===== src/rtl/stream_pkg.sv =====
// stream_pkg
//   Shared definitions for the valid/ready stream traffic blocks
//   (ramp source today, matching ramp checker later).
//   Contents:
//     stream_state_t : run-state encoding shared by source and sink.
package stream_pkg;

  typedef enum logic [1:0] {
    ST_IDLE = 2'd0,
    ST_SEND = 2'd1,
    ST_GAP  = 2'd2,
    ST_DONE = 2'd3
  } stream_state_t;

endpackage


===== src/rtl/stream_ramp_src.sv =====
// stream_ramp_src
//   Valid/ready stream transmitter that emits an arithmetic ramp
//   (seed, seed+step, seed+2*step, ...) for a programmed number of beats,
//   optionally inserting idle (valid-low) cycles after every accepted beat.
//   All outputs are registered; nothing depends combinationally on ready.
//
//   Ports:
//     i_clock       in   system clock, rising edge
//     i_reset       in   synchronous active-high reset
//     i_start       in   one-cycle run request, honoured only when idle
//     i_seed        in   first ramp value (latched at start)
//     i_step        in   per-beat increment (latched at start)
//     i_count       in   number of beats to send (latched at start)
//     i_gap         in   idle cycles after each accepted beat (latched at start)
//     o_out_data    out  stream data
//     o_out_valid   out  stream valid
//     i_out_ready   in   downstream ready
//     o_busy        out  high from the cycle after start through the done pulse
//     o_done        out  one-cycle pulse once the run has finished
//     o_beat_count  out  beats accepted in the current/last run
module stream_ramp_src
  import stream_pkg::*;
#(
  parameter int WIDTH = 16,
  parameter int CNT_W = 16,
  parameter int GAP_W = 8
) (
  input  logic             i_clock,
  input  logic             i_reset,
  input  logic             i_start,
  input  logic [WIDTH-1:0] i_seed,
  input  logic [WIDTH-1:0] i_step,
  input  logic [CNT_W-1:0] i_count,
  input  logic [GAP_W-1:0] i_gap,
  output logic [WIDTH-1:0] o_out_data,
  output logic             o_out_valid,
  input  logic             i_out_ready,
  output logic             o_busy,
  output logic             o_done,
  output logic [CNT_W-1:0] o_beat_count
);

  stream_state_t    state;
  logic [WIDTH-1:0] step_q;
  logic [CNT_W-1:0] count_q;
  logic [GAP_W-1:0] gap_q;
  logic [GAP_W-1:0] gap_cnt;
  logic [WIDTH-1:0] data_q;
  logic             valid_q;
  logic             busy_q;
  logic             done_q;
  logic [CNT_W-1:0] beat_q;
  logic [CNT_W-1:0] beat_next;

  assign beat_next = beat_q + CNT_W'(1);

  // Single-process FSM with registered outputs.
  // SEND is entered from IDLE with valid still low: the first cycle in SEND
  // is a load cycle that raises valid, so the first beat appears two edges
  // after start is sampled. A zero-length run mirrors that latency by
  // spending one cycle in DONE before pulsing o_done. Returning from GAP
  // raises valid directly, so the idle stretch is exactly gap cycles.
  always_ff @(posedge i_clock) begin
    if (i_reset) begin
      state   <= ST_IDLE;
      step_q  <= '0;
      count_q <= '0;
      gap_q   <= '0;
      gap_cnt <= '0;
      data_q  <= '0;
      valid_q <= 1'b0;
      busy_q  <= 1'b0;
      done_q  <= 1'b0;
      beat_q  <= '0;
    end else begin
      case (state)
        ST_IDLE: begin
          if (i_start) begin
            step_q  <= i_step;
            count_q <= i_count;
            gap_q   <= i_gap;
            data_q  <= i_seed;
            beat_q  <= '0;
            busy_q  <= 1'b1;
            state   <= (i_count == '0) ? ST_DONE : ST_SEND;
          end
        end

        ST_SEND: begin
          if (!valid_q) begin
            valid_q <= 1'b1;
          end else if (i_out_ready) begin
            beat_q <= beat_next;
            if (beat_next == count_q) begin
              valid_q <= 1'b0;
              done_q  <= 1'b1;
              state   <= ST_DONE;
            end else begin
              data_q <= data_q + step_q;
              if (gap_q != '0) begin
                valid_q <= 1'b0;
                gap_cnt <= gap_q;
                state   <= ST_GAP;
              end
            end
          end
        end

        ST_GAP: begin
          if (gap_cnt == GAP_W'(1)) begin
            valid_q <= 1'b1;
            state   <= ST_SEND;
          end else begin
            gap_cnt <= gap_cnt - GAP_W'(1);
          end
        end

        ST_DONE: begin
          if (done_q) begin
            done_q <= 1'b0;
            busy_q <= 1'b0;
            state  <= ST_IDLE;
          end else begin
            done_q <= 1'b1;
          end
        end

        default: state <= ST_IDLE;
      endcase
    end
  end

  assign o_out_data   = data_q;
  assign o_out_valid  = valid_q;
  assign o_busy       = busy_q;
  assign o_done       = done_q;
  assign o_beat_count = beat_q;

endmodule


===== config.mk =====
export PLATFORM = asap7
export DESIGN_NAME = stream_ramp_src
export DESIGN_NICKNAME = d
export VERILOG_FILES = /design/src/rtl/stream_pkg.sv /design/src/rtl/stream_ramp_src.sv
export SDC_FILE = /design/constraint.sdc
export NUM_CORES = 1
export LEC_CHECK = 0
export BUFFER_PORTS_ARGS = -buffer_cell BUFx2_ASAP7_75t_R
export CAP_MARGIN = 10
export CORE_UTILIZATION = 49
export CORNER = BC
export DETAILED_ROUTE_END_ITERATION = 8
export GPL_ROUTABILITY_DRIVEN = 0
export PLACE_DENSITY = 0.74
export SETUP_SLACK_MARGIN = 50.0
export SLEW_MARGIN = 5
export SYNTH_ARGS = -nofsm -noshare
export SYNTH_HDL_FRONTEND = slang
export SYNTH_SLANG_ARGS = --single-unit

===== constraint.sdc =====
# times in ps, capacitances in fF
create_clock -name i_clock -period 388 [get_ports i_clock]
set_input_delay 77.6 -clock i_clock [delete_from_list [all_inputs] [get_ports i_clock]]
set_output_delay 77.6 -clock i_clock [all_outputs]
set_load 1 [all_outputs]

After elaboration in Yosys (flattened, before gate mapping) --
Index checks and enable logic that the tools add are counted.
Word-level totals: register bits after elaboration 85, bits in latches 0, bits in writable memories 0, bits in read-only memories 0, input bits 60, memories 0
Operators by class: add/sub/neg operators 3, $mul 0, div/mod/pow operators 0, magnitude comparators 0, equality and inequality tests 15, shift-type cells 0, muxes and demuxes 38, bitwise operators 0, reduce and logical (&&, ||, !) cells 15
Operator list (number):
- two-way mux 16 bit | 7
- case mux 16 bit (2 select lines) | 2
- two-way mux 8 bit | 5
- != test 2 bit (second input constant) | 9
- adder 16 x 1 -> 16 bit (second input constant) | 1
- adder 16 bit | 1
- == test 16 bit | 1
- zero test 16 bit | 1
- two-way mux 2 bit | 8
- case mux 8 bit (2 select lines) | 1
- AND reduction 6 bit | 2
- two-way mux 1 bit | 11
- == test 8 x 1 -> 1 bit (second input constant) | 1
- case mux 2 bit (4 select lines) | 1
- AND reduction 4 bit | 2
- nonzero test 2 bit | 4
- nonzero test 8 bit | 1
- subtractor 8 x 1 -> 8 bit (second input constant) | 1
- case mux 1 bit (2 select lines) | 3
- AND reduction 5 bit | 1
- == test 2 bit (second input constant) | 2
- AND reduction 2 bit | 2
- != test 3 bit (second input constant) | 1
- AND reduction 3 bit | 1
- other kinds (2) | 2

Depth between registers and ports, before layout --
Gate-level depths: netlist (run 1).
word-level depth 6, mapped depth 13, gate-level depth less buffers 13

Worst setup path after synthesis (run 1) --
No wires, ideal clock.
kind register to register, from register beat_q[3], in the netlist o_beat_count[3], to register data_q[11], in the netlist o_out_data[11], setup time 12.2 ps, arrival 287.7 ps, data required time 375.8 ps, path slack 88.0 ps, cell stages (with the launch flop) 12, path through DFFHQNx1 > OR5x1 > BUFx6f > OR4x1 > XNOR2x2 > AND3x1 > AND4x1 > AND4x1 > BUFx6f > BUFx6f > OA21x2 > AOI211x1
Between the ends: word-level cells in the longest chain between the ends 4
RTL lines:
- start, declared | RTL line stream_ramp_src.sv:52 | logic [CNT_W-1:0] beat_q;
- start signal, assigned | RTL line stream_ramp_src.sv:93 | beat_q <= beat_next;
- adder 16 x 1 -> 16 bit | RTL line stream_ramp_src.sv:55 | assign beat_next = beat_q + CNT_W'(1);
- == test 16 bit | RTL line stream_ramp_src.sv:94 | if (beat_next == count_q) begin
- != test 2 bit (no line)
- AND reduction 5 bit (no line)
- end signal, assigned | RTL line stream_ramp_src.sv:82 | data_q <= i_seed;
- end signal, assigned | RTL line stream_ramp_src.sv:99 | data_q <= data_q + step_q;
- end, declared | RTL line stream_ramp_src.sv:48 | logic [WIDTH-1:0] data_q;
Every way passes these cells. A chain may end at the register's enable or synchronous reset.

Worst setup path after layout (run 1) --
from register beat_q[2], in the netlist o_beat_count[2], to register data_q[8], in the netlist o_out_data[8]
The elaborated chain is that of the path after synthesis.

==> flow_metrics.env, run 1 <==
export IMPL_rows=48
export IMPL_nNetsFinal=799
export IMPL_die_area_um2=230
export IMPL_rsz0062_at_grt="false"
export IMPL_viasPerCell=7.53
export IMPL_hold_path_depth=2
export IMPL_utilization_pct=55.7
export IMPL_numCtsBuffers=9
export IMPL_fin_cells=838
export IMPL_start_util_pct=49.8
export IMPL_track_usage_pct=9.72
export IMPL_die_h_um=15.2
export IMPL_synth_nets=728
export IMPL_io_pins=95
export IMPL_yosys_cell_count_top_type="DFFHQNx1"
export IMPL_diodes=0
export IMPL_powerDensity_nw_per_um2=19100
export IMPL_drv_cap=0
export IMPL_root_buffer="BUFx4"
export IMPL_clkLatencyLatePin_ps=50
export IMPL_hold_viol=0
export IMPL_synth_seq_cells=85
export IMPL_min_period_ps=327
export IMPL_routed_wl_um=1830
export IMPL_max_freq_ghz=3.06
export IMPL_clock_skew_ps=3.72
export IMPL_peakVddDrop_mv=5.12
export IMPL_cp_max_fo=9
export IMPL_cts_buffer_depth=2
export IMPL_slew_headroom_pct=65.1
export IMPL_synth_top_area_cell="DFFHQNx1"
export IMPL_drt_iter0_markers=181
export IMPL_post_route_period_util_pct=84.2
export IMPL_syn_inst=666
export IMPL_synth_simple_area_share_pct=23.2
export IMPL_synth_top_area_share_pct=29.2
export IMPL_place_inst=816
export IMPL_ys_flop_type="DFFHQNx1"
export IMPL_synth_xor_area_share_pct=9.48
export IMPL_place_area_um2=91.3
export IMPL_ys_warn_count=1
export IMPL_numPortBuffers=94
export IMPL_grt_pass1_vias=5983
export IMPL_hp_class="in2reg"
export IMPL_hpwl_um=1350
export IMPL_setup_tns_ps=0
export IMPL_yosysSeqAreaShare_pct=29.2
export IMPL_ys_async_sr_fraction_pct=0
export IMPL_firstDrtPassIters=4
export IMPL_grt_max_degree=46
export IMPL_rr_worst_depth=9
export IMPL_cts_hold_buffers_added=0
export IMPL_fin_area_um2=94.7
export IMPL_required_ps=425
export IMPL_ant_nets=0
export IMPL_synth_comb_area_leader="compound AO/OA/AOI/OAI gates"
export IMPL_clock_sinks=85
export IMPL_vias=6311
export IMPL_start_kind="flop"
export IMPL_synth_area_per_cell_um2=0.127
export IMPL_end_kind="flop"
export IMPL_path_clk_slew_ps=22
export IMPL_grt_first_pass_wirelength_um=2890
export IMPL_tightest_slew_ps=112
export IMPL_synth_area_leaders="DFFHQNx1 29%, OA211x2 8.4%, NAND2x1 7.6%, XNOR2x2 4.9%, XOR2x2 4.4%"
export IMPL_synth_common_cells="85 x DFFHQNx1, 74 x NAND2x1, 61 x OA211x2"
export IMPL_slew_violations=0
export IMPL_synthAdderAreaFrac_pct=2.19
export IMPL_core_area_um2=170
export IMPL_setup_viol=0
export IMPL_worstSetupPathType="reg2reg"
export IMPL_detail_route_wl_per_cell_um=2.18
export IMPL_die_x_um=15.2
export IMPL_synth_area_um2=84.7
export IMPL_drive_gt1_share_pct=44.5
export IMPL_leakagePower_nw=60.8
export IMPL_cts_tree="done"
export IMPL_h_tree_depth=3
export IMPL_overflow=0
export IMPL_area_growth_pct=11.7
export IMPL_ys_types=37
export IMPL_status="finished clean"
export IMPL_synth_compound_area_share_pct=28.2
export IMPL_cp_arrival_ps=364
export IMPL_drc_errors=0
what timing repair did:
item,CTS,global route
gates resized for setup,2,4
setup buffers,0,6
endpoints found under the hold margin,0,0
endpoints found under the setup margin,14,12
pin swaps,0,0
flip-flops by register name, summed over array words and instances, names as in the netlist:
register	cells
gap_cnt	8
count_q	16
gap_q	8
o_done	1
step_q	16
o_out_data	16
o_busy	1
state	2
o_out_valid	1
o_beat_count	16
worst paths after layout:
kind         slack, ps            start             to
min reg2reg         51       gap_cnt[3]     gap_cnt[3]
min                 45         i_gap[3]       gap_q[3]
max                 61  o_beat_count[2]  o_out_data[8]
max reg2reg         61  o_beat_count[2]  o_out_data[8]
through the flow:
stage / hold WS, ps / setup WS [ps] / total power [mW]
2_1_floorplan: 46.1 / 88.0 / 1.42
3_3_place_gp: 49.8 / 32.8 / 1.51
3_5_place_dp: 50.5 / 27.3 / 1.52
4_1_cts: 44.1 / 53.1 / 1.80
5_1_grt: 42.3 / 54.6 / 1.87
6_report: 45.2 / 61.5 / 1.81
kinds of logic (layout without fill, tap and decap cells):
group	count (synthesis)	count (layout)
AND/OR/NAND/NOR	214	214
AO/OA/AOI/OAI	197	197
buffers and inverters	107	183
flip-flops	85	85
XOR/XNOR	50	50
adder cells (fa/ha/maj)	13	13
cell usage in the layout (no fill, tap or decap), types with 3 or more instances in the layout:
cell / instances
AND2x2: 20
AND3x1: 16
AND4x1: 5
AND5x1: 3
AO21x1: 33
AO221x1: 4
AO22x1: 3
AO32x1: 8
AOI211x1: 18
AOI21x1: 12
BUFx2: 94
BUFx3: 14
BUFx4: 9
DFFHQNx1: 82
DFFHQNx2: 3
INVx1: 57
MAJx2: 11
NAND2x1: 74
NOR2x1: 25
OA211x2: 61
OA21x2: 31
OA22x2: 3
OA31x2: 5
OAI21x1: 11
OAI22x1: 3
OR2x2: 13
OR3x1: 32
OR4x1: 10
OR5x1: 7
XNOR2x2: 26
XOR2x2: 23
critical path, cell delays in order (launching register included):
cell and delay (ps):
DFFHQNx2 52, OR5x2 53, OR4x2 42, OR3x1 31, AND2x2 19, XOR2x2 24
AND4x2 39, NOR2x2 15, BUFx6f 20, AOI211x1 12
area by class of cell:
| class | count | area (um^2) |
|---|---|---|
| timing repair buffer | 110 | 8.37 |
| fill | 877 | 75.4 |
| clock inverter | 3 | 0.525 |
| inverter | 57 | 2.49 |
| sequential | 85 | 24.8 |
| multi-input combinational | 474 | 53.5 |
| clock buffer | 13 | 2.14 |
| tap | 96 | 2.80 |
per-layer routing:
| metal | track usage, % | wire length [um] |
|---|---|---|
| M2 | 20.4 | 669 |
| M3 | 20.8 | 940 |
| M4 | 3.64 | 167 |
| M5 | 2.10 | 49 |
| M6 | 0 | 0 |
| M7 | 0 | 0 |
report_power, final:
group	switching, mW	total, mW	internal, mW
clock	0.132	0.286	0.154
sequential	0.136	0.608	0.472
combinational	0.418	0.918	0.500
Note: power is estimated with default switching activity, not from simulation.
==> run 2, diff against run 1 <==
--- a/config.mk
+++ b/config.mk
@@ -11,7 +11,7 @@
 export CORNER = BC
 export DETAILED_ROUTE_END_ITERATION = 8
 export GPL_ROUTABILITY_DRIVEN = 0
-export PLACE_DENSITY = 0.74
+export PLACE_DENSITY = 0.77
 export SETUP_SLACK_MARGIN = 50.0
 export SLEW_MARGIN = 5
 export SYNTH_ARGS = -nofsm -noshare
==> constraint.sdc (replaced) <==
# times in ps, capacitances in fF
create_clock -name i_clock -period 265 [get_ports i_clock]
set_input_delay 53 -clock i_clock [delete_from_list [all_inputs] [get_ports i_clock]]
set_output_delay 53 -clock i_clock [all_outputs]
set_load 1 [all_outputs]
==> run 2 against run 1 <==
Against the previous run: the run now ends with setup timing unresolved; count of clock-buffer cells in the layout is 1 higher; largest cell class unchanged; largest power group unchanged; sequential share of layout area down 1.3 points; die area did not move; wire length grew 1.3%; sequential power increased by 40%; flip-flop and latch count did not move; clock power up 52%; worst setup slack worse by 90 ps; total power increased by 50%.
==> flow_metrics.env, run 2 (synthesized netlist as in run 1, its figures left out) <==
export IMPL_violations="setup timing"
export IMPL_diodes=0
export IMPL_start_util_pct=49.8
export IMPL_drive_gt1_share_pct=48.1
export IMPL_cts_buffer_depth=2
export IMPL_viasPerCell=7.38
export IMPL_timing_hold_ws_ps=21.5
export IMPL_setup_viol=25
export IMPL_routed_wl_um=1850
export IMPL_firstDrtPassIters=4
export IMPL_worstSetupPathType="reg2reg"
export IMPL_drt_iter0_markers=100
export IMPL_path_cells="OR5x2, OR4x1, BUFx3, OAI21x1, AND2x2, XOR2x2, AND4x1, BUFx6f, BUFx3, AOI211x1, AOI221x1"
export IMPL_cp_arrival_ps=329
export IMPL_path_clk_slew_ps=22
export IMPL_place_inst=863
export IMPL_leakagePower_nw=68.6
export IMPL_power_total_mw=2.72
export IMPL_slew_violations=0
export IMPL_numCtsBuffers=9
export IMPL_drc_errors=0
export IMPL_cp_slowest_cell="OR5x2"
export IMPL_vias=6582
export IMPL_ant_nets=0
export IMPL_slew_headroom_pct=72.3
export IMPL_io_pins=95
export IMPL_powerDensity_nw_per_um2=27300
export IMPL_cpMostUsedCell="BUFx3"
export IMPL_utilization_pct=58.6
export IMPL_min_period_ps=294
export IMPL_hold_viol=0
export IMPL_start_kind="flop"
export IMPL_path_buf_inv=3
export IMPL_crit_family="simple AND/OR/NAND/NOR gates"
export IMPL_peakVddDrop_mv=7.58
export IMPL_die_h_um=15.2
export IMPL_hp_class="in2reg"
export IMPL_fin_cells=892
export IMPL_die_x_um=15.2
export IMPL_rows=48
export IMPL_hpwl_um=1390
export IMPL_grt_pass1_vias=6366
export IMPL_root_buffer="BUFx4"
export IMPL_drv_cap=0
export IMPL_track_usage_pct=9.87
export IMPL_clock_sinks=85
export IMPL_grt_max_degree=44
export IMPL_numPortBuffers=94
export IMPL_status="finished with violations"
export IMPL_slowest_delay_ps=52
export IMPL_die_area_um2=230
export IMPL_tightest_slew_ps=88.6
export IMPL_setup_tns_ps=-614
export IMPL_required_ps=301
export IMPL_layout_commonest_cell="BUFx2"
export IMPL_detail_route_wl_per_cell_um=2.07
export IMPL_place_area_um2=95.6
export IMPL_grt_first_pass_wirelength_um=2970
export IMPL_cts_tree="done"
export IMPL_nNetsFinal=853
export IMPL_most_common_layout_cells="94 x BUFx2, 83 x DFFHQNx1, 74 x NAND2x1, 63 x BUFx3, 61 x OA211x2"
export IMPL_max_freq_ghz=3.40
export IMPL_fin_ws_ps=-28.9
export IMPL_cp_max_fo=8
export IMPL_rsz0062_at_grt="true"
export IMPL_clkLatencyLatePin_ps=50
export IMPL_h_tree_depth=3
export IMPL_post_place_ws_ps=-37.1
export IMPL_fin_area_um2=99.6
export IMPL_core_area_um2=170
export IMPL_area_growth_pct=17.6
export IMPL_end_kind="flop"
export IMPL_overflow=0
export IMPL_post_route_period_util_pct=111
export IMPL_clock_skew_ps=3.81
## run 2: cell count changes in the layout (fill, tap and decap cells not counted), sizes merged
cell,change
BUF,+55
CKINVDC,-1
## run 2: path summary, 6_finish.rpt
kind                                      start              to  slack, ps  depth (start not counted)
worst min-delay path                  i_step[4]       step_q[4]         22                          2
worst max-delay path            o_beat_count[0]  o_out_data[14]        -29                         11
worst max register to register  o_beat_count[0]  o_out_data[14]        -29                         11
worst min register to register       gap_cnt[3]      gap_cnt[3]         52                          2
## run 2: cell type report
cell class,count,area [um^2]
multi-input combinational,474,53.6
timing repair buffer,164,13.3
clock buffer,14,2.46
fill,856,70.4
sequential,85,24.8
inverter,57,2.51
clock inverter,2,0.146
tap,96,2.80
## run 2: repair_timing
| action | in CTS | in global routing |
|---|---|---|
| endpoints found under the setup margin | 53 | 49 |
| gates resized for setup | 8 | 2 |
| setup buffers | 12 | 1 |
| cloned | 0 | 0 |
| pin swaps | 14 | 2 |
| hold buffers | 0 | 0 |
## run 2: power by group
part	internal, mW	switching [mW]
Sequential	0.692	0.158
Clock	0.253	0.182
Combinational	0.771	0.662
## run 2: metal layers
metal	wire, um	vias to the layer above	GRT usage (%)
M5	53	0	2.55
M4	178	60	3.16
M1	-	2596	-
M7	0	-	0
M3	957	387	21.4
M6	0	0	0
M2	660	3539	20.6
==> run 3, diff against run 2 <==
--- a/config.mk
+++ b/config.mk
@@ -7,6 +7,7 @@
 export LEC_CHECK = 0
 export BUFFER_PORTS_ARGS = -buffer_cell BUFx2_ASAP7_75t_R
 export CAP_MARGIN = 10
+export CORE_MARGIN = 2
 export CORE_UTILIZATION = 49
 export CORNER = BC
 export DETAILED_ROUTE_END_ITERATION = 8
==> run 3 against run 2 <==
Against the previous run: critical path type unchanged; the flow still finishes with violations (setup timing); via count is essentially flat; cell count shrank 0.11%; worst setup slack lost 3.1 ps; sequential power is essentially flat; hold slack lost 0.68 ps; global-route usage shrank 2.0 points; total power shrank 3.4%; count of clock-buffer cells in the layout shrank 3.
==> flow_metrics.env, run 3 (synthesized netlist as in run 1, its figures left out) <==
export IMPL_drive_gt1_share_pct=48.2
export IMPL_post_place_ws_ps=-30.8
export IMPL_tightest_slew_ps=105
export IMPL_h_tree_depth=3
export IMPL_hold_path_startpoint="i_gap[4]"
export IMPL_numPortBuffers=94
export IMPL_slew_violations=0
export IMPL_overflow=0
export IMPL_hold_path_depth=2
export IMPL_firstDrtPassIters=4
export IMPL_max_freq_ghz=3.37
export IMPL_clock_skew_ps=3.91
export IMPL_area_growth_pct=17.0
export IMPL_required_ps=302
export IMPL_fillerInstances=850
export IMPL_path_clk_slew_ps=22
export IMPL_diodes=0
export IMPL_routed_wl_um=1950
export IMPL_ant_nets=0
export IMPL_clkLatencyLatePin_ps=50
export IMPL_grt_first_pass_wirelength_um=3080
export IMPL_hpwl_um=1500
export IMPL_root_buffer="BUFx4"
export IMPL_worstSetupPathType="reg2reg"
export IMPL_core_area_um2=169
export IMPL_grt_pass1_vias=6182
export IMPL_power_total_mw=2.62
export IMPL_slew_headroom_pct=67.1
export IMPL_status="finished with violations"
export IMPL_violations="setup timing"
export IMPL_drv_cap=0
export IMPL_powerDensity_nw_per_um2=26500
export IMPL_detail_route_wl_per_cell_um=2.19
export IMPL_end_kind="flop"
export IMPL_setup_tns_ps=-677
export IMPL_viasPerCell=7.39
export IMPL_leakagePower_nw=68.0
export IMPL_rr_worst_depth=11
export IMPL_cp_arrival_ps=334
export IMPL_drc_errors=0
export IMPL_most_common_layout_cells="95 x BUFx2, 83 x DFFHQNx1, 73 x NAND2x1, 61 x OA211x2"
export IMPL_setup_viol=27
export IMPL_grt_max_degree=46
export IMPL_track_usage_pct=7.86
export IMPL_r2r_start="o_beat_count[2]"
export IMPL_rsz0062_at_grt="true"
export IMPL_cts_buffer_depth=2
export IMPL_nNetsFinal=852
export IMPL_m3WireLength_um=977
export IMPL_hp_class="in2reg"
export IMPL_crit_path_start="o_beat_count[2]"
export IMPL_start_kind="flop"
export IMPL_multi_input_area_um2=53.6
export IMPL_min_period_ps=297
export IMPL_r2r_slack_ps=-32
export IMPL_cp_max_fo=8
export IMPL_io_pins=95
export IMPL_start_util_pct=50.0
export IMPL_post_route_period_util_pct=112
export IMPL_wl_m4_um=196
export IMPL_crit_end="o_out_data[9]"
export IMPL_fin_ws_ps=-32.0
export IMPL_clock_sinks=85
export IMPL_drt_iter0_markers=113
export IMPL_regArea_um2=24.8
export IMPL_die_area_um2=294
export IMPL_die_x_um=17.2
export IMPL_wl_m2_um=707
export IMPL_layout_commonest_cell="BUFx2"
export IMPL_hold_viol=0
export IMPL_numCtsBuffers=9
export IMPL_r2r_end="o_out_data[9]"
export IMPL_cts_tree="done"
export IMPL_rows=48
export IMPL_die_h_um=17.2
export IMPL_peakVddDrop_mv=7.03
export IMPL_vias=6583
-- run 3: metrics by stage --
step           hold slack, ps  std cells  cell area [um^2]  utilization (%)
3_3_place_gp             49.8        864              95.8             56.6
4_1_cts                  20.1        887              98.5             58.2
6_report                 20.8        891              99.1             58.5
5_1_grt                  18.6        891              99.1             58.5
3_5_place_dp             49.2        864              95.8             56.6
2_1_floorplan            46.1        666              84.9                -
-- run 3: worst min path at each step --
| stage | end | slack (ps) |
|---|---|---|
| 6_report | gap_q[4] | 21 |
| 5_1_grt | gap_q[4] | 19 |
| 3_3_place_gp | gap_cnt[1] | 50 |
| 2_1_floorplan | o_out_data[15] | 46 |
| 3_5_place_dp | o_out_data[15] | 49 |
| 4_1_cts | gap_q[4] | 20 |
-- run 3: per-layer routing --
metal / GRT usage [%] / part of all wire [%] / vias up
M2: 16.5 / 36 / 3549
M6: 0 / 0 / 2
M7: 0.172 / 0.21 / -
M5: 1.93 / 3.3 / 2
M3: 16.3 / 50 / 373
M1: - / - / 2592
M4: 3.22 / 10 / 65
-- run 3: layout make-up --
cell class              instances  area share [%]
well taps                      96            2.82
clock inverters                 5           0.397
multi-input cells             474            54.1
repair buffers                163            13.7
flip-flops and latches         85            25.0
clock buffers                  11            1.44
inverters                      57            2.53
-- run 3: timing repair --
action,4_1_cts,5_1_grt
setup endpoints to repair,57,40
cloned,2,0
pin swaps,15,2
gates resized for setup,9,8
setup buffers,5,4
hold buffers,0,0
-- run 3: power by group --
group          total (mW)  switching (mW)  internal (mW)
Sequential          0.851           0.159          0.692
Clock               0.330           0.183          0.147
Combinational        1.44           0.665          0.778
-- run 3: worst max-delay path, cell delays in order (launching register included) --
cell	delay [ps]
DFFHQNx1	40
OR5x2	52
OR4x1	32
BUFx3	17
OAI21x1	12
AND2x2	18
XOR2x2	25
AND4x1	26
BUFx6f	17
NOR2x2	10
BUFx4f	19
AOI211x1	11
